`config.mk`:
```
export PLATFORM = asap7
export DESIGN_NAME = sp_ram_dma_initiator_flat
export DESIGN_NICKNAME = d
export VERILOG_FILES = /design/src/rtl/sp_ram_dma_pkg.sv /design/src/rtl/sp_ram_dma_initiator_if.sv /design/src/rtl/sp_ram_dma_chk.sv /design/src/rtl/sp_ram_dma_initiator.sv /design/src/flat_wrapper.sv
export SDC_FILE = /design/constraint.sdc
export NUM_CORES = 1
export LEC_CHECK = 0
export BUFFER_PORTS_ARGS = -buffer_cell BUFx2_ASAP7_75t_R
export CORE_MARGIN = 1
export CORE_UTILIZATION = 47
export CORNER = BC
export CTS_BUF_LIST = BUFx4_ASAP7_75t_R
export DETAILED_ROUTE_END_ITERATION = 10
export PLACE_DENSITY = 0.68
export SYNTH_ARGS = -nofsm -noshare
export SYNTH_HDL_FRONTEND = slang
export SYNTH_SLANG_ARGS = --single-unit
```
`constraint.sdc`:
```
# times in ps, capacitances in fF
create_clock -name clk_i -period 640 [get_ports clk_i]
set_input_delay 128 -clock clk_i [delete_from_list [all_inputs] [get_ports clk_i]]
set_output_delay 128 -clock clk_i [all_outputs]
set_load 0.5 [all_outputs]
```
`src/rtl/sp_ram_dma_pkg.sv`:
```
// -----------------------------------------------------------------------------
// sp_ram_dma_pkg
// Shared types and constants for the single-port RAM DMA initiator.
//   mode_e  : command encoding seen on mode_i (FILL / COPY / CHECK / reserved)
//   state_e : sequencer states of the top-level FSM
//   BE_FULL : byte-enable for a full 32-bit write
//   BE_NONE : byte-enable driven on reads and idle cycles
// -----------------------------------------------------------------------------
package sp_ram_dma_pkg;

    typedef enum logic [1:0] {
        MODE_FILL  = 2'd0,
        MODE_COPY  = 2'd1,
        MODE_CHECK = 2'd2,
        MODE_RSVD  = 2'd3
    } mode_e;

    typedef enum logic [2:0] {
        ST_IDLE,
        ST_FILL,
        ST_CP_RD,
        ST_CP_WR,
        ST_CHK,
        ST_DRAIN,
        ST_FIN
    } state_e;

    localparam logic [3:0] BE_FULL = 4'hF;
    localparam logic [3:0] BE_NONE = 4'h0;

endpackage

```
`src/rtl/sp_ram_dma_initiator_if.sv`:
```
// -----------------------------------------------------------------------------
// sp_ram_dma_initiator_if
// Single-port 32-bit RAM bus with one cycle of read latency.
//   en    : access enable           (master -> slave)
//   addr  : byte address, [1:0]=0   (master -> slave)
//   wdata : write data              (master -> slave)
//   we    : 1 write, 0 read         (master -> slave)
//   be    : byte enables            (master -> slave)
//   rdata : read data, valid the cycle after a read (slave -> master)
// -----------------------------------------------------------------------------
interface sp_ram_dma_initiator_if #(
    parameter int ADDR_WIDTH = 12
) ();

    logic                  en;
    logic [ADDR_WIDTH-1:0] addr;
    logic [31:0]           wdata;
    logic                  we;
    logic [3:0]            be;
    logic [31:0]           rdata;

    modport master (output en, addr, wdata, we, be, input rdata);
    modport slave  (input en, addr, wdata, we, be, output rdata);

endinterface

```
`src/rtl/sp_ram_dma_chk.sv`:
```
// -----------------------------------------------------------------------------
// sp_ram_dma_chk
// Compare pipeline for CHECK commands. A read request is presented together
// with the value it should return; one cycle later the returned RAM data is
// compared against it.
//   clk_i, rst_i          : clock, asynchronous active-high reset
//   clear_i               : wipe statistics and any pending compare
//   valid_i               : a CHECK read is on the bus this cycle
//   expected_i, addr_i    : expected word and byte address of that read
//   actual_i              : RAM read data (belongs to last cycle's read)
//   mismatch_o            : compare of this cycle failed (combinational)
//   mismatch_cnt_o        : saturating mismatch count
//   first_mismatch_addr_o : byte address of the first mismatch
// -----------------------------------------------------------------------------
module sp_ram_dma_chk
    import sp_ram_dma_pkg::*;
#(
    parameter int ADDR_WIDTH = 12,
    parameter int LEN_WIDTH  = 10
) (
    input  logic                  clk_i,
    input  logic                  rst_i,
    input  logic                  clear_i,
    input  logic                  valid_i,
    input  logic [31:0]           expected_i,
    input  logic [31:0]           actual_i,
    input  logic [ADDR_WIDTH-1:0] addr_i,
    output logic                  mismatch_o,
    output logic [LEN_WIDTH-1:0]  mismatch_cnt_o,
    output logic [ADDR_WIDTH-1:0] first_mismatch_addr_o
);

    logic                  r_valid;
    logic [31:0]           r_expected;
    logic [ADDR_WIDTH-1:0] r_addr;
    logic [LEN_WIDTH-1:0]  r_cnt;
    logic [ADDR_WIDTH-1:0] r_first;
    logic                  w_mismatch;

    assign w_mismatch = r_valid && (actual_i != r_expected);

    // NOTE: payload registers need no reset; r_valid alone decides whether they are used.
    always_ff @(posedge clk_i) begin
        r_expected <= expected_i;
        r_addr     <= addr_i;
    end

    always_ff @(posedge clk_i or posedge rst_i) begin
        if (rst_i) begin
            r_valid <= 1'b0;
            r_cnt   <= '0;
            r_first <= '0;
        end else if (clear_i) begin
            r_valid <= 1'b0;
            r_cnt   <= '0;
            r_first <= '0;
        end else begin
            r_valid <= valid_i;
            if (w_mismatch) begin
                if (r_cnt != '1) begin
                    r_cnt <= r_cnt + LEN_WIDTH'(1);
                end
                // The counter never wraps back to zero, so zero means "no mismatch yet".
                if (r_cnt == '0) begin
                    r_first <= r_addr;
                end
            end
        end
    end

    assign mismatch_o            = w_mismatch;
    assign mismatch_cnt_o        = r_cnt;
    assign first_mismatch_addr_o = r_first;

endmodule

```
`src/rtl/sp_ram_dma_initiator.sv`:
```
// -----------------------------------------------------------------------------
// sp_ram_dma_initiator
// Executes one FILL, COPY or CHECK command at a time over a single-port RAM.
//   clk_i, rst_i          : clock, asynchronous active-high reset
//   start_i               : command strobe, honoured only in IDLE
//   mode_i                : 0 FILL, 1 COPY, 2 CHECK, 3 reserved (error)
//   src_addr_i/dst_addr_i : byte base addresses (low two bits ignored)
//   len_i                 : number of 32-bit words
//   pattern_i             : word i uses pattern_i + i
//   busy_o, done_o, err_o : status; done_o pulses once per command
//   mismatch_cnt_o        : CHECK mismatch count (saturating)
//   first_mismatch_addr_o : byte address of the first CHECK mismatch
//   ram                   : RAM master port
// All outputs come from registers except the COPY write data, which forwards
// ram.rdata in the write cycle: the word read in the previous cycle only
// arrives in the cycle it must be written.
// -----------------------------------------------------------------------------
module sp_ram_dma_initiator
    import sp_ram_dma_pkg::*;
#(
    parameter int ADDR_WIDTH = 12,
    parameter int LEN_WIDTH  = 10
) (
    input  logic                  clk_i,
    input  logic                  rst_i,
    input  logic                  start_i,
    input  logic [1:0]            mode_i,
    input  logic [ADDR_WIDTH-1:0] src_addr_i,
    input  logic [ADDR_WIDTH-1:0] dst_addr_i,
    input  logic [LEN_WIDTH-1:0]  len_i,
    input  logic [31:0]           pattern_i,
    output logic                  busy_o,
    output logic                  done_o,
    output logic                  err_o,
    output logic [LEN_WIDTH-1:0]  mismatch_cnt_o,
    output logic [ADDR_WIDTH-1:0] first_mismatch_addr_o,
    sp_ram_dma_initiator_if.master ram
);

    localparam logic [ADDR_WIDTH-1:0] WORD_STEP = ADDR_WIDTH'(4);

    state_e                r_state;
    logic [ADDR_WIDTH-1:0] r_src;       // next source address to read
    logic [ADDR_WIDTH-1:0] r_dst;       // next destination address to write
    logic [LEN_WIDTH-1:0]  r_len;
    logic [LEN_WIDTH-1:0]  r_cnt;       // words issued so far
    logic [31:0]           r_data;      // pattern + (next word index)
    logic [31:0]           r_exp;       // expected value of the read on the bus
    logic                  r_busy;
    logic                  r_done;
    logic                  r_err;
    logic                  r_en;
    logic [ADDR_WIDTH-1:0] r_addr;
    logic [31:0]           r_wdata;
    logic                  r_we;
    logic [3:0]            r_be;

    mode_e                 w_mode;
    logic [ADDR_WIDTH-1:0] w_src;
    logic [ADDR_WIDTH-1:0] w_dst;
    logic                  w_clear;
    logic                  w_chk_valid;
    logic                  w_mismatch;

    assign w_mode      = mode_e'(mode_i);
    assign w_src       = {src_addr_i[ADDR_WIDTH-1:2], 2'b00};
    assign w_dst       = {dst_addr_i[ADDR_WIDTH-1:2], 2'b00};
    assign w_clear     = (r_state == ST_IDLE) && start_i;
    assign w_chk_valid = (r_state == ST_CHK) && r_en;

    sp_ram_dma_chk #(
        .ADDR_WIDTH (ADDR_WIDTH),
        .LEN_WIDTH  (LEN_WIDTH)
    ) u_chk (
        .clk_i                 (clk_i),
        .rst_i                 (rst_i),
        .clear_i               (w_clear),
        .valid_i               (w_chk_valid),
        .expected_i            (r_exp),
        .actual_i              (ram.rdata),
        .addr_i                (r_addr),
        .mismatch_o            (w_mismatch),
        .mismatch_cnt_o        (mismatch_cnt_o),
        .first_mismatch_addr_o (first_mismatch_addr_o)
    );

    // NOTE: non-blocking assignments so every branch sees the pre-edge register values.
    always_ff @(posedge clk_i or posedge rst_i) begin
        if (rst_i) begin
            r_state <= ST_IDLE;
            r_src   <= '0;
            r_dst   <= '0;
            r_len   <= '0;
            r_cnt   <= '0;
            r_data  <= '0;
            r_exp   <= '0;
            r_busy  <= 1'b0;
            r_done  <= 1'b0;
            r_err   <= 1'b0;
            r_en    <= 1'b0;
            r_addr  <= '0;
            r_wdata <= '0;
            r_we    <= 1'b0;
            r_be    <= BE_NONE;
        end else begin
            if (w_mismatch) begin
                r_err <= 1'b1;
            end

            case (r_state)
                ST_IDLE: begin
                    r_done <= 1'b0;
                    if (start_i) begin
                        r_len <= len_i;
                        r_cnt <= LEN_WIDTH'(1);
                        r_err <= (w_mode == MODE_RSVD);
                        if (len_i == '0 || w_mode == MODE_RSVD) begin
                            r_done  <= 1'b1;
                            r_state <= ST_FIN;
                        end else begin
                            // The first access goes out in the cycle right after acceptance.
                            r_busy <= 1'b1;
                            r_en   <= 1'b1;
                            case (w_mode)
                                MODE_FILL: begin
                                    r_we    <= 1'b1;
                                    r_be    <= BE_FULL;
                                    r_addr  <= w_dst;
                                    r_wdata <= pattern_i;
                                    r_dst   <= w_dst + WORD_STEP;
                                    r_data  <= pattern_i + 32'd1;
                                    r_state <= ST_FILL;
                                end
                                MODE_COPY: begin
                                    r_we    <= 1'b0;
                                    r_be    <= BE_NONE;
                                    r_addr  <= w_src;
                                    r_src   <= w_src + WORD_STEP;
                                    r_dst   <= w_dst;
                                    r_state <= ST_CP_RD;
                                end
                                MODE_CHECK: begin
                                    r_we    <= 1'b0;
                                    r_be    <= BE_NONE;
                                    r_addr  <= w_src;
                                    r_exp   <= pattern_i;
                                    r_src   <= w_src + WORD_STEP;
                                    r_data  <= pattern_i + 32'd1;
                                    r_state <= ST_CHK;
                                end
                                default: r_state <= ST_IDLE;
                            endcase
                        end
                    end
                end

                ST_FILL: begin
                    if (r_cnt == r_len) begin
                        r_en    <= 1'b0;
                        r_we    <= 1'b0;
                        r_be    <= BE_NONE;
                        r_busy  <= 1'b0;
                        r_done  <= 1'b1;
                        r_state <= ST_FIN;
                    end else begin
                        r_addr  <= r_dst;
                        r_wdata <= r_data;
                        r_dst   <= r_dst + WORD_STEP;
                        r_data  <= r_data + 32'd1;
                        r_cnt   <= r_cnt + LEN_WIDTH'(1);
                    end
                end

                ST_CP_RD: begin
                    r_we    <= 1'b1;
                    r_be    <= BE_FULL;
                    r_addr  <= r_dst;
                    r_dst   <= r_dst + WORD_STEP;
                    r_state <= ST_CP_WR;
                end

                ST_CP_WR: begin
                    // Keep the forwarded word so wdata holds once the bus goes quiet.
                    r_wdata <= ram.rdata;
                    if (r_cnt == r_len) begin
                        r_en    <= 1'b0;
                        r_we    <= 1'b0;
                        r_be    <= BE_NONE;
                        r_busy  <= 1'b0;
                        r_done  <= 1'b1;
                        r_state <= ST_FIN;
                    end else begin
                        r_we    <= 1'b0;
                        r_be    <= BE_NONE;
                        r_addr  <= r_src;
                        r_src   <= r_src + WORD_STEP;
                        r_cnt   <= r_cnt + LEN_WIDTH'(1);
                        r_state <= ST_CP_RD;
                    end
                end

                ST_CHK: begin
                    if (r_cnt == r_len) begin
                        r_en    <= 1'b0;
                        r_state <= ST_DRAIN;
                    end else begin
                        r_addr <= r_src;
                        r_exp  <= r_data;
                        r_src  <= r_src + WORD_STEP;
                        r_data <= r_data + 32'd1;
                        r_cnt  <= r_cnt + LEN_WIDTH'(1);
                    end
                end

                // The last read's data is compared during this cycle.
                ST_DRAIN: begin
                    r_busy  <= 1'b0;
                    r_done  <= 1'b1;
                    r_state <= ST_FIN;
                end

                ST_FIN: begin
                    r_done  <= 1'b0;
                    r_state <= ST_IDLE;
                end

                default: r_state <= ST_IDLE;
            endcase
        end
    end

    assign busy_o    = r_busy;
    assign done_o    = r_done;
    assign err_o     = r_err;
    assign ram.en    = r_en;
    assign ram.addr  = r_addr;
    assign ram.wdata = (r_state == ST_CP_WR) ? ram.rdata : r_wdata;
    assign ram.we    = r_we;
    assign ram.be    = r_be;

endmodule
```
`src/flat_wrapper.sv`:
```
// flat-port wrapper written by rule: the top's interface ports become plain ports
module sp_ram_dma_initiator_flat import sp_ram_dma_pkg::*;
#(
    parameter int ADDR_WIDTH = 12,
    parameter int LEN_WIDTH  = 10
)
  (clk_i, rst_i, start_i, mode_i, src_addr_i, dst_addr_i, len_i, pattern_i, busy_o, done_o, err_o, mismatch_cnt_o, first_mismatch_addr_o, ram_en, ram_addr, ram_wdata, ram_we, ram_be, ram_rdata);
  sp_ram_dma_initiator_if #(.ADDR_WIDTH(ADDR_WIDTH)) ram_i ();
  input  logic clk_i;
  input  logic rst_i;
  input  logic start_i;
  input  logic [1:0] mode_i;
  input  logic [ADDR_WIDTH-1:0] src_addr_i;
  input  logic [ADDR_WIDTH-1:0] dst_addr_i;
  input  logic [LEN_WIDTH-1:0] len_i;
  input  logic [31:0] pattern_i;
  output logic busy_o;
  output logic done_o;
  output logic err_o;
  output logic [LEN_WIDTH-1:0] mismatch_cnt_o;
  output logic [ADDR_WIDTH-1:0] first_mismatch_addr_o;
  output wire logic [$bits(ram_i.en)-1:0] ram_en;
  output wire logic [$bits(ram_i.addr)-1:0] ram_addr;
  output wire logic [$bits(ram_i.wdata)-1:0] ram_wdata;
  output wire logic [$bits(ram_i.we)-1:0] ram_we;
  output wire logic [$bits(ram_i.be)-1:0] ram_be;
  input wire logic [$bits(ram_i.rdata)-1:0] ram_rdata;
  assign ram_en = ram_i.en;
  assign ram_addr = ram_i.addr;
  assign ram_wdata = ram_i.wdata;
  assign ram_we = ram_i.we;
  assign ram_be = ram_i.be;
  assign ram_i.rdata = ram_rdata;
  sp_ram_dma_initiator #(.ADDR_WIDTH(ADDR_WIDTH), .LEN_WIDTH(LEN_WIDTH)) u_core (.clk_i(clk_i), .rst_i(rst_i), .start_i(start_i), .mode_i(mode_i), .src_addr_i(src_addr_i), .dst_addr_i(dst_addr_i), .len_i(len_i), .pattern_i(pattern_i), .busy_o(busy_o), .done_o(done_o), .err_o(err_o), .mismatch_cnt_o(mismatch_cnt_o), .first_mismatch_addr_o(first_mismatch_addr_o), .ram(ram_i));
endmodule
```
`asap7_excerpts/config.mk`:
```
# From asap7/config.mk (excerpt)
# The design's config.mk overrides what is set with ?=.
export DONT_USE_CELLS          = *x1p*_ASAP7* *xp*_ASAP7*
export DONT_USE_CELLS          += SDF* ICG*
export IO_PLACER_H             ?= M4
export IO_PLACER_V             ?= M5
export MIN_ROUTING_LAYER       ?= M2
export MIN_CLK_ROUTING_LAYER   ?= M4
export MAX_ROUTING_LAYER       ?= M7
```
`asap7_excerpts/tech.lef`:
```
# From asap7/lef/asap7_tech_1x_201209.lef (excerpt)
LAYER M2
  TYPE ROUTING ;
  DIRECTION HORIZONTAL ;
  WIDTH 0.018 ;
  PITCH 0.045 0.036 ;
END M2
LAYER M3
  TYPE ROUTING ;
  DIRECTION VERTICAL ;
  PITCH 0.036 ;
  WIDTH 0.018 ;
END M3
LAYER M4
  TYPE ROUTING ;
  DIRECTION HORIZONTAL ;
  PITCH 0.048 ;
  WIDTH 0.024 ;
END M4
LAYER M5
  TYPE ROUTING ;
  DIRECTION VERTICAL ;
  PITCH 0.048 ;
  WIDTH 0.024 ;
END M5
LAYER M6
  TYPE ROUTING ;
  DIRECTION HORIZONTAL ;
  PITCH 0.064 ;
  WIDTH 0.032 ;
END M6
LAYER M7
  TYPE ROUTING ;
  DIRECTION VERTICAL ;
  PITCH 0.064 ;
  WIDTH 0.032 ;
  TYPE ROUTING ;
  DIRECTION VERTICAL ;
END M7
# From asap7/lef/asap7sc7p5t_28_R_1x_220121a.lef (excerpt)
SITE asap7sc7p5t
  CLASS CORE ;
  SIZE 0.054 BY 0.270 ;
END asap7sc7p5t
```
`asap7_excerpts/setRC.tcl`:
```
# From asap7/setRC.tcl (excerpt)
# Resistance in kohm and capacitance in fF, per um of wire. Final timing uses extracted values instead.
set_layer_rc -layer M2 -resistance 4.62311E-02 -capacitance 1.84542E-01
set_layer_rc -layer M3 -resistance 3.63251E-02 -capacitance 1.53955E-01
set_layer_rc -layer M4 -resistance 2.03083E-02 -capacitance 1.89434E-01
set_layer_rc -layer M5 -resistance 1.93005E-02 -capacitance 1.71593E-01
set_layer_rc -layer M6 -resistance 1.18619E-02 -capacitance 1.76146E-01
set_layer_rc -layer M7 -resistance 1.25311E-02 -capacitance 1.47030E-01
set_wire_rc -signal -resistance 3.23151E-02 -capacitance 1.73323E-01
set_wire_rc -clock -resistance 5.13971E-02 -capacitance 1.44549E-01
```
`asap7_excerpts/cells.lib`:
```
/* An excerpt, not the whole library; the values are those that the flow read. It holds, for a
   selection of cell families, the type with the most instances after synthesis of the first run. It
   also covers part of the worst setup path after synthesis of the first run. Delay tables are given
   for some arcs of that path, cut to the rows and columns near its slews and loads. Of an arc's
   conditions, only those that set its delay on the path are kept. Further tables are examples, with
   their first few index points only. Units and nominal conditions, the same in each file, are given
   once. Other cells, attributes and tables are omitted. */
/* asap7/lib/NLDM/asap7sc7p5t_AO_RVT_FF_nldm_211120.lib.gz */
library (asap7sc7p5t_AO_RVT_FF_nldm_211120) {
  delay_model : table_lookup;
  capacitive_load_unit (1,ff);
  leakage_power_unit : "1pW";
  time_unit : "1ps";
  voltage_unit : "1V";
  nom_temperature : 0;
  nom_voltage : 0.77;
  operating_conditions (PVT_0P77V_0C) {
    process : 1;
    temperature : 0;
    voltage : 0.77;
  }
  lu_table_template (delay_template_7x7_x1) {
    variable_1 : input_net_transition;
    variable_2 : total_output_net_capacitance;
  }
  cell (AO21x1_ASAP7_75t_R) {
    area : 0.08748;
    leakage_power () {
      value : 82.0151;
    }
    pin (Y) {
      direction : output;
      function : "(A1 * A2) + (B)";
      timing () {
        related_pin : "B";
        timing_sense : positive_unate;
        timing_type : combinational;
        when : "(!A1 * A2)";
        cell_fall (delay_template_7x7_x1) {
          index_1 ("5, 10, 20");
          index_2 ("0.72, 1.44");
          values ( \
            "14.9859, 17.1689", \
            "16.1007, 18.2854", \
            "18.1893, 20.3957" \
          );
        }
      }
    }
    pin (A1) {
      direction : input;
      capacitance : 0.620008;
    }
    pin (A2) {
      direction : input;
      capacitance : 0.634173;
    }
    pin (B) {
      direction : input;
      capacitance : 0.634463;
    }
  }
}
/* asap7/lib/NLDM/asap7sc7p5t_INVBUF_RVT_FF_nldm_220122.lib.gz */
library (asap7sc7p5t_INVBUF_RVT_FF_nldm_211120) {
  lu_table_template (delay_template_7x7_x1) {
    variable_1 : input_net_transition;
    variable_2 : total_output_net_capacitance;
  }
  cell (BUFx2_ASAP7_75t_R) {
    area : 0.0729;
    pin (Y) {
      direction : output;
      function : "A";
      timing () {
        related_pin : "A";
        timing_sense : positive_unate;
        timing_type : combinational;
        cell_rise (delay_template_7x7_x1) {
          index_1 ("5, 10, 20, 40");
          index_2 ("5.76, 11.52");
          values ( \
            "19.2469, 27.0069", \
            "20.7855, 28.5441", \
            "23.4934, 31.2509", \
            "27.2907, 35.1222" \
          );
        }
      }
    }
    pin (A) {
      direction : input;
      capacitance : 0.577042;
    }
  }
  cell (BUFx3_ASAP7_75t_R) {
    area : 0.08748;
    pin (Y) {
      direction : output;
      function : "A";
      timing () {
        related_pin : "A";
        timing_sense : positive_unate;
        timing_type : combinational;
        cell_rise (delay_template_7x7_x1) {
          index_1 ("10, 20, 40, 80");
          index_2 ("5.76, 11.52");
          values ( \
            "17.6644, 22.9715", \
            "20.3944, 25.6585", \
            "24.0605, 29.4169", \
            "28.8689, 34.2457" \
          );
        }
      }
    }
    pin (A) {
      direction : input;
      capacitance : 0.693513;
    }
  }
  cell (INVx1_ASAP7_75t_R) {
    area : 0.04374;
    leakage_power () {
      value : 32.6162;
    }
    pin (Y) {
      direction : output;
      function : "!A";
    }
    pin (A) {
      direction : input;
      capacitance : 0.683716;
    }
  }
}
/* asap7/lib/NLDM/asap7sc7p5t_OA_RVT_FF_nldm_211120.lib.gz */
library (asap7sc7p5t_OA_RVT_FF_nldm_211120) {
  cell (OA21x2_ASAP7_75t_R) {
    area : 0.10206;
    leakage_power () {
      value : 118.393;
    }
    pin (Y) {
      direction : output;
      function : "(A1 * B) + (A2 * B)";
    }
    pin (A1) {
      direction : input;
      capacitance : 0.618357;
    }
    pin (A2) {
      direction : input;
      capacitance : 0.64849;
    }
    pin (B) {
      direction : input;
      capacitance : 0.636321;
    }
  }
}
/* asap7/lib/NLDM/asap7sc7p5t_SIMPLE_RVT_FF_nldm_211120.lib.gz */
library (asap7sc7p5t_SIMPLE_RVT_FF_nldm_250407) {
  lu_table_template (delay_template_7x7) {
    variable_1 : input_net_transition;
    variable_2 : total_output_net_capacitance;
  }
  cell (AND3x1_ASAP7_75t_R) {
    area : 0.08748;
    pin (Y) {
      direction : output;
      function : "(A * B * C)";
      timing () {
        related_pin : "A";
        timing_sense : positive_unate;
        timing_type : combinational;
        cell_rise (delay_template_7x7) {
          index_1 ("20, 40, 80");
          index_2 ("1.44, 2.88");
          values ( \
            "22.4517, 26.9087", \
            "25.891, 30.4629", \
            "30.7526, 35.2763" \
          );
        }
      }
    }
    pin (A) {
      direction : input;
      capacitance : 0.653322;
    }
    pin (B) {
      direction : input;
      capacitance : 0.612447;
    }
    pin (C) {
      direction : input;
      capacitance : 0.645417;
    }
  }
  cell (NAND2x1_ASAP7_75t_R) {
    area : 0.08748;
    cell_leakage_power : 73.0228;
    leakage_power () {
      value : 73.0228;
    }
    pin (Y) {
      direction : output;
      function : "(!A) + (!B)";
    }
    pin (A) {
      direction : input;
      capacitance : 1.07898;
    }
    pin (B) {
      direction : input;
      capacitance : 1.08055;
    }
  }
  cell (NOR2x1_ASAP7_75t_R) {
    area : 0.08748;
    pin (Y) {
      direction : output;
      function : "(!A * !B)";
      timing () {
        related_pin : "B";
        timing_sense : negative_unate;
        timing_type : combinational;
        cell_fall (delay_template_7x7) {
          index_1 ("20, 40");
          index_2 ("0.72, 1.44");
          values ( \
            "8.81029, 11.4265", \
            "11.1162, 14.5169" \
          );
        }
      }
    }
    pin (A) {
      direction : input;
      capacitance : 1.08944;
    }
    pin (B) {
      direction : input;
      capacitance : 1.10419;
    }
  }
}
/* asap7/lib/NLDM/asap7sc7p5t_SEQ_RVT_FF_nldm_220123.lib */
library (asap7sc7p5t_SEQ_RVT_FF_nldm_220123) {
  lu_table_template (delay_template_7x7) {
    variable_1 : input_net_transition;
    variable_2 : total_output_net_capacitance;
  }
  power_lut_template (passive_power_template_7x1) {
    variable_1 : input_transition_time;
  }
  cell (DFFASRHQNx1_ASAP7_75t_R) {
    area : 0.37908;
    leakage_power () {
      value : 190.671;
    }
    pin (QN) {
      direction : output;
      function : "IQN";
      timing () {
        related_pin : "CLK";
        timing_sense : non_unate;
        timing_type : rising_edge;
        cell_rise (delay_template_7x7) {
          index_1 ("5, 10");
          index_2 ("2.88, 5.76");
          values ( \
            "46.3054, 55.9834", \
            "47.8334, 57.5094" \
          );
        }
      }
    }
    pin (CLK) {
      direction : input;
      capacitance : 0.503152;
      internal_power () {
        when : "(!D * !RESETN * !SETN * !QN)";
        rise_power (passive_power_template_7x1) {
          index_1 ("5, 10, 20");
          values ( \
            "0.3345, 0.32966, 0.324972" \
          );
        }
      }
    }
    pin (D) {
      direction : input;
      capacitance : 0.623429;
    }
    pin (RESETN) {
      direction : input;
      capacitance : 0.802909;
    }
    pin (SETN) {
      direction : input;
      capacitance : 1.16446;
    }
    ff (IQN,IQNN) {
      clear : "!SETN";
      clocked_on : "CLK";
      next_state : "!D";
      preset : "!RESETN";
    }
  }
}
```
# The excerpt's cells in the synthesized netlist of the first run
[synth_cells_by_type]
columns = ["cell", "n", "total_area_um2"]
rows = [
  ["DFFASRHQNx1", 177, 67.097],
  ["NAND2x1", 153, 13.384],
  ["INVx1", 143, 6.255],
  ["AO21x1", 134, 11.722],
  ["OA21x2", 108, 11.022],
  ["BUFx2", 93, 6.780],
  ["NOR2x1", 86, 7.523],
  ["AND3x1", 41, 3.587],
  ["BUFx3", 10, 0.875],
  ["types not in the excerpt (29)", 528, 71.588],
  ["all cells", 1473, 199.833],
]

# Worst setup path after synthesis of the first run, arc by arc
# OpenSTA, ideal clock, no wires.
[synth_path_start]
path_kind = "reg-to-output"
launch_clock_arrival_ps = 0.0
[synth_arcs]
columns = ["cell", "pins", "edge_in_out", "input_transition_ps", "output_load_fF", "arc_delay_ps"]
rows = [
  ["DFFASRHQNx1", "CLK -> QN", "rise -> rise", 0.0, 3.19, 45.8],
  ["BUFx3", "A -> Y", "rise -> rise", 29.2, 6.59, 22.8],
  ["BUFx3", "A -> Y", "rise -> rise", 16.7, 6.30, 20.0],
  ["BUFx2", "A -> Y", "rise -> rise", 15.8, 7.62, 24.9],
  ["AND3x1", "A -> Y", "rise -> rise", 25.5, 2.23, 25.9],
  ["BUFx2", "A -> Y", "rise -> rise", 18.5, 7.79, 25.8],
  ["BUFx2", "A -> Y", "rise -> rise", 26.0, 11.04, 31.8],
  ["NOR2x1", "B -> Y", "rise -> fall", 35.7, 0.63, 10.2],
  ["AO21x1", "B -> Y", "fall -> fall", 11.5, 0.50, 15.7],
]
[synth_capture]
t_arrival_ps = 223.0
required_ps = 512.0
setup_slack_ps = 289.0

==> impl_results.md, run 1 <==
* Status: completed
* Global-route M3 utilization at 0.205
* Tightest hold margin at 30.2 ps
* Setup-violating endpoint count in the final report at 0
* Register area at 79.6 sq um
* Max Cap Viol at 0
* Power density normalized to cell area at roughly 5600 nW/um^2
* Total wirelength of the detailed-routed design at 4600 microns
* Share of the synthesized area in the top cell type at 0.336
* Number of iterations in the first detailed-routing pass at 4
* Slew of the pin with the lowest slew margin at between 200 and 300 ps
* Most Used Layer, Global Route: M2
* Cell area reported after detailed placement at 218 sq um
* Tmin final at 485 ps
* Via count of the first global-routing pass at 13300
* Ports placed on the boundary at around 180
* Cell internal power dissipation at 0.890 mW
* Power dissipated by switching net loads at 0.371 mW
* Fraction of layout cells with a size suffix above 1 at 0.329
* Total negative setup slack at 0 ps
* CTS clk-pin slew, worst paths at 14 ps
* Pleak at 134 nW
* Final period util at 0.757
* Die span in y at 22.6 microns
* Commonest non-fill, non-tap cells in the layout: DFFASRHQNx1, TIEHIx1, BUFx2
* GR Util M4 at 0.0295
* Clock Path Buffers at 3
* Sequential share of power at 0.424
* Number of DRC violations after detailed routing at 0
* H-Tree Level Count at 2
* Post-CTS resize count at 0
* Number of failing hold endpoints at the final stage at 0
* Overall routing resource usage at 0.107
* Part of the total power dissipated in the clock network at 0.346
* Wire length per cell at 2.35 microns
* Area growth from synthesis to layout at 12.8%
* Combinational fraction of design power at 0.231
* Multi-input gate area at roughly 110 sq um
* Part of the Yosys area used for sequential elements at 0.399
* Setup fix buffers added after clock tree synthesis at 0
* N_diodes at 0
* Number of nets in the layout at 1876
* Hold WC Path Type: register to register
* Top flip-flop cell by instance count after synthesis: DFFASRHQNx1
* Clock skew at around 4.8 ps
* Fraction of power spent switching nets at 0.294
* Sum of overflow across all layers after global routing at 0
* Setup repair after global routing missed its margin: false
* Largest net degree at the start of global routing at 80
* Final cell area excluding filler cells at ~230 sq um
* Slew headroom at 0.190
* Wire length of the first global-routing pass at 7070 microns
* # port buffers at 173
* Inserted Clock Buffers at 39
* Post-Syn Instances at 1473
* Yosys top cell by area: DFFASRHQNx1
* Final GP Congestion at between 0.5 and 0.6
* Standard cell core area at 422 sq um
* CTS hold repair buffers at 0
* Post-route ant nets at 0
* Synth warn at 1
* Max-slew violation total from the final report at 0
* Avg Vias per Cell at 7.68
* Area contributors post-synth: DFFASRHQNx1, NAND2x1, DFFHQNx1
* TritonCTS clock tree: built
* Root buffer selected by CTS: BUFx4
* Kind of end point of the critical path: output pin
* Num rows at 76
* Number of sinks handled by clock tree synthesis at 220
* Setup CP Type: register to output pin
* Overall via count from detail_route at about 15000
* Mean instance size in the synthesized netlist at about 0.14 sq um
* Starting density of the core at 0.473
* Mapped cell area at between 150 and 200 sq um
* Clock latency on the worst-skew pair at around 72 ps
* Die boundary width at between 20 and 25 microns
* Peak VDD IR at between 1.5 and 2 mV
* M2 Resource Use GR at 0.269
* Worst-path fanout max at 38
* Cell variety after synth at 38
* Iter 0 DRT Violations at 428
* Share of synthesized registers carrying an async set or reset at 0.805
* Required time reported for the critical path endpoint at 512 ps
* Filler Cell Count at around 2300
* Top achievable clock speed at 2060 MHz
* Synthesized flop and latch total at 220
* Worst setup SP type: register
* Full die area at 512 sq um
* Worst path arrival time at between 300 and 400 ps
* HPWL after DPL at about 3200 microns
## path summary, 6_finish.rpt
check                                       start                               endpoint  depth (start not counted)  slack (ps)
max reg2reg                     u_core.r_state[2]                     u_core.r_wdata[17]                          7         230
min reg2reg                u_core.u_chk.r_addr[9]  u_core.u_chk.first_mismatch_addr_o[9]                          1          30
min in group asynchronous                   rst_i                     u_core.r_wdata[26]                          2          97
max                             u_core.r_state[2]                          ram_wdata[28]                          6         155
max in group asynchronous                   rst_i                       u_core.r_data[4]                          3         432
min                        u_core.u_chk.r_addr[9]  u_core.u_chk.first_mismatch_addr_o[9]                          1          30
## through the flow
step                std cells  power, mW  utilization  setup WS (ps)
floorplan                1649      0.773            -            179
global placement         1883      0.833        0.517            230
detailed placement       1884      0.835        0.518            228
CTS                      1953       1.26        0.534            159
global route             1953       1.30        0.534            138
finish                   1953       1.26        0.534            155
## power by group through the flow
stage          Clock, mW  Combinational, mW  Sequential, mW
6_report           0.436              0.291           0.534
4_1_cts            0.440              0.291           0.534
3_5_place_dp           0              0.290           0.545
3_3_place_gp           0              0.288           0.545
5_1_grt            0.460              0.305           0.537
2_1_floorplan          0              0.233           0.540
## registers in the layout, indices dropped and copies added (netlist names), 11 cells and up
name                                flops
u_core.u_chk.r_addr                    11
u_core.u_chk.first_mismatch_addr_o     11
u_core.r_exp                           32
u_core.ram.addr                        11
u_core.r_data                          32
u_core.r_wdata                         32
u_core.u_chk.r_expected                32
## worst max-delay path, stage by stage (launching register included)
cell         delay, ps
DFFASRHQNx1         44
BUFx3               45
AND3x2              81
BUFx6f              34
NOR2x1              14
AO21x1              18
BUFx2               14
## synth_stat cells (3+ instances only)
cell type	instances
AO22x1	6
DFFASRHQNx1	177
NAND3x1	6
NOR3x1	3
NAND2x1	153
AOI22x1	12
AND5x1	14
XOR2x2	46
AOI21x1	65
DFFHQNx1	43
AND3x1	41
XNOR2x2	22
OR4x1	24
AO221x1	8
BUFx3	10
AOI211x1	13
NOR2x1	86
OR3x1	25
AND4x1	39
OR2x2	20
OAI22x1	18
BUFx2	93
INVx1	143
OAI21x1	21
AO21x1	134
OA21x2	108
OA211x2	86
AO32x1	4
AND2x2	40
## layer usage
metal	wire length (microns)	share of wire
M6	0	0
M4	507	0.11
M3	2130	0.46
M7	0	0
M5	147	0.032
M2	1810	0.39
## final cells by class
| cell class | count | area share |
|---|---|---|
| timing repair buffer | 188 | 0.0631 |
| multi-input combinational | 1004 | 0.471 |
| clock buffer | 65 | 0.0294 |
| tie | 177 | 0.0344 |
| clock inverter | 4 | 0.00104 |
| sequential | 220 | 0.353 |
| tap | 152 | 0.0197 |
| inverter | 143 | 0.0279 |
## kinds of logic after synthesis
family / count (synthesis) / share of synthesized area
AO/OA/AOI/OAI: 481 / 0.266
AND/OR/NAND/NOR: 455 / 0.210
buffers and inverters: 248 / 0.0711
flip-flops: 220 / 0.399
XOR/XNOR: 68 / 0.0546
other: 1 / 0.000219
Note: power is estimated with default switching activity, not from simulation.
==> run 2, diff against run 1 <==
--- a/config.mk
+++ b/config.mk
@@ -11,7 +11,7 @@
 export CORNER = BC
 export CTS_BUF_LIST = BUFx4_ASAP7_75t_R
 export DETAILED_ROUTE_END_ITERATION = 10
-export PLACE_DENSITY = 0.68
+export PLACE_DENSITY = 0.71
 export SYNTH_ARGS = -nofsm -noshare
 export SYNTH_HDL_FRONTEND = slang
 export SYNTH_SLANG_ARGS = --single-unit
==> constraint.sdc (replaced) <==
# times in ps, capacitances in fF
create_clock -name clk_i -period 422 [get_ports clk_i]
set_input_delay 84.4 -clock clk_i [delete_from_list [all_inputs] [get_ports clk_i]]
set_output_delay 84.4 -clock clk_i [all_outputs]
set_load 0.5 [all_outputs]
==> run 2 against run 1 <==
  * Via count hardly changed
  * Final area increased by 0.40%
  * Sequential power grew 51%
==> impl_results.md, run 2 (same netlist as run 1, synthesis figures left out) <==
* Status: completed (unchanged)
* Slew of the pin with the lowest slew margin at 230 ps (was 259 ps)
* CTS hold repair buffers at 0 (unchanged)
* Post-route ant nets at 0 (unchanged)
* Setup fix buffers added after clock tree synthesis at 0 (unchanged)
* Wire length of the first global-routing pass at 7150 microns (was 7070 microns)
* Power density normalized to cell area at 8290 nW/um^2 (was 5600 nW/um^2)
* Global-route M3 utilization at 0.210 (was 0.205)
* CTS clk-pin slew, worst paths at 14 ps (about the same)
* Worst reg2reg endpoint: u_core.r_wdata[28] (was u_core.r_wdata[17])
* Post-CTS resize count at 0 (unchanged)
* Die boundary width at 22.6 microns (unchanged)
* Total negative setup slack at 0 ps (unchanged)
* Overall routing resource usage at 0.108 (was 0.107)
* Worst hold path endpoint: u_core.r_len[1] (was u_core.u_chk.first_mismatch_addr_o[9])
* Startpoint of the most critical hold path: len_i[1] (was u_core.u_chk.r_addr[9])
* Max-slew violation total from the final report at 0 (unchanged)
* Number of sinks handled by clock tree synthesis at 220 (unchanged)
* Required time reported for the critical path endpoint at 338 ps (was 512 ps)
* Final period util at 0.958
* Peak VDD IR at 2.51 mV (was 1.63 mV)
* Number of stages on the worst hold path at 2 (was 1)
* Most common cell on crit path: BUFx6f
* Share of the core filled with cells at 0.536 (was 0.534)
* Ports placed on the boundary at 178 (unchanged)
* Number of DRC violations after detailed routing at 0 (unchanged)
* Worst slack after detailed placement at 87.0 ps (was 228 ps)
* GR Util M4 at 0.0302 (was 0.0295)
* Full die area at 512 sq um (unchanged)
* Worst path arrival time at 320 ps (was 357 ps)
* Worst-path fanout max at 30 (was 38)
* Series of cell instances along the critical path: BUFx6f, INVx1, AND3x2, BUFx6f, NOR2x1, AO21x1, BUFx2 (was BUFx3, AND3x2, BUFx6f, NOR2x1, AO21x1, BUFx2)
* Final cell area excluding filler cells at 226 sq um (was 225 sq um)
* Tmin final at 404 ps
* Setup repair after global routing missed its margin: false (unchanged)
* Most Used Layer, Global Route: M2 (unchanged)
* Starting density of the core at 0.473 (unchanged)
* Wire length per cell at 2.35 microns (about the same)
* Final GP Congestion at 0.571 (was 0.563)
* H-Tree Level Count at 2 (unchanged)
* Clock Path Buffers at 3 (unchanged)
* Setup CP Type: register to output pin (unchanged)
* HPWL after DPL at 3310 microns (was 3220 microns)
* Standard cell core area at 422 sq um (unchanged)
* Pleak at 136 nW (was 134 nW)
* Num rows at 76 (unchanged)
* Hold WC Path Type: input port to register (was register to register)
* Overall via count from detail_route at 15000 (about the same)
* Slew headroom at 0.280 (was 0.190)
* Number of failing hold endpoints at the final stage at 0 (unchanged)
* N_diodes at 0 (unchanged)
* Avg Vias per Cell at 7.63 (was 7.68)
* Fraction of layout cells with a size suffix above 1 at 0.333 (was 0.329)
* Root buffer selected by CTS: BUFx4 (unchanged)
* Top achievable clock speed at approximately 2500 MHz
* Iter 0 DRT Violations at 367 (was 428)
* Worst setup SP type: register (unchanged)
* Max Cap Viol at 0 (unchanged)
* Clock latency on the worst-skew pair at 71 ps (was 72 ps)
* Via count of the first global-routing pass at 13600 (was 13300)
* Critical Path Max Stage Delay at 52 ps (was 81 ps)
* Setup slack of the most critical reg-to-reg path at 78 ps (was 230 ps)
* Tightest hold margin at 27.8 ps (was 30.2 ps)
* Sum of overflow across all layers after global routing at 0 (unchanged)
* TritonCTS clock tree: built (unchanged)
* Largest net degree at the start of global routing at 62 (was 80)
* Kind of end point of the critical path: output pin (unchanged)
* Cell area reported after detailed placement at 220 sq um (was 218 sq um)
* Reg-to-Reg Start: u_core.r_state[0] (was u_core.r_state[2])
* R2R depth at 7 (unchanged)
* Number of iterations in the first detailed-routing pass at 4 (unchanged)
* M2 Resource Use GR at 0.266 (was 0.269)
* Clock skew at 5.17 ps (was 4.76 ps)
* Commonest non-fill, non-tap cells in the layout: DFFASRHQNx1, TIEHIx1, BUFx2 (unchanged)
* Critical-path top delay cell: AND3x2 (unchanged)
* Die span in y at 22.6 microns (unchanged)
* # port buffers at 173 (unchanged)
* Setup-violating endpoint count in the final report at 0 (unchanged)
* Number of nets in the layout at 1888 (was 1876)
* Total wirelength of the detailed-routed design at 4630 microns (was 4600 microns)
* Area growth from synthesis to layout at 13.2% (was 12.8%)
* Final worst slack at 17.8 ps (was 155 ps)
* Inserted Clock Buffers at 40 (was 39)
run 2: stage by stage:
step	std cells	total power [mW]
global placement	1894	1.26
floorplan	1649	1.17
finish	1967	1.88
CTS	1967	1.88
detailed placement	1895	1.27
global route	1967	1.94
run 2: power breakdown:
part	switching [mW]	internal [mW]
Sequential	0.0753	0.734
Clock	0.305	0.319
Combinational	0.191	0.251
Total	0.572	1.30
run 2: worst max-delay path, delay by kind of cell, from the launching register on:
kind,cells,cell delay (ps)
flops,1,42
simple gates,2,63
compound gates,1,17
buf+inv,4,104
run 2: final cells by class:
| type | instances | area (sq um) |
|---|---|---|
| Clock buffer | 55 | 5.61 |
| Sequential cell | 220 | 79.6 |
| Tap cell | 152 | 4.43 |
| Inverter | 143 | 6.30 |
| Fill cell | 2296 | 196 |
| Timing Repair Buffer | 199 | 15.4 |
| Tie cell | 177 | 7.74 |
| Multi-Input combinational cell | 1004 | 106 |
| Clock inverter | 17 | 0.962 |
run 2: worst max-delay path by stage:
stage,slack [ps],startpoint,to,depth (start not counted)
6_report,18,u_core.r_state[0],ram_wdata[11],7
5_1_grt,4,u_core.r_state[0],ram_wdata[18],7
3_3_place_gp,89,u_core.r_state[1],u_core.r_data[31],8
2_1_floorplan,4,rst_i,u_core.busy_o,1
4_1_cts,19,u_core.r_state[1],ram_wdata[19],6
3_5_place_dp,87,u_core.r_state[1],u_core.r_data[31],8
run 2: per-layer routing:
metal | vias to the layer above | wire (microns)
M7 | - | 0
M1 | 5542 | -
M4 | 157 | 497
M5 | 0 | 165
M3 | 948 | 2200
M2 | 8366 | 1770
M6 | 0 | 0
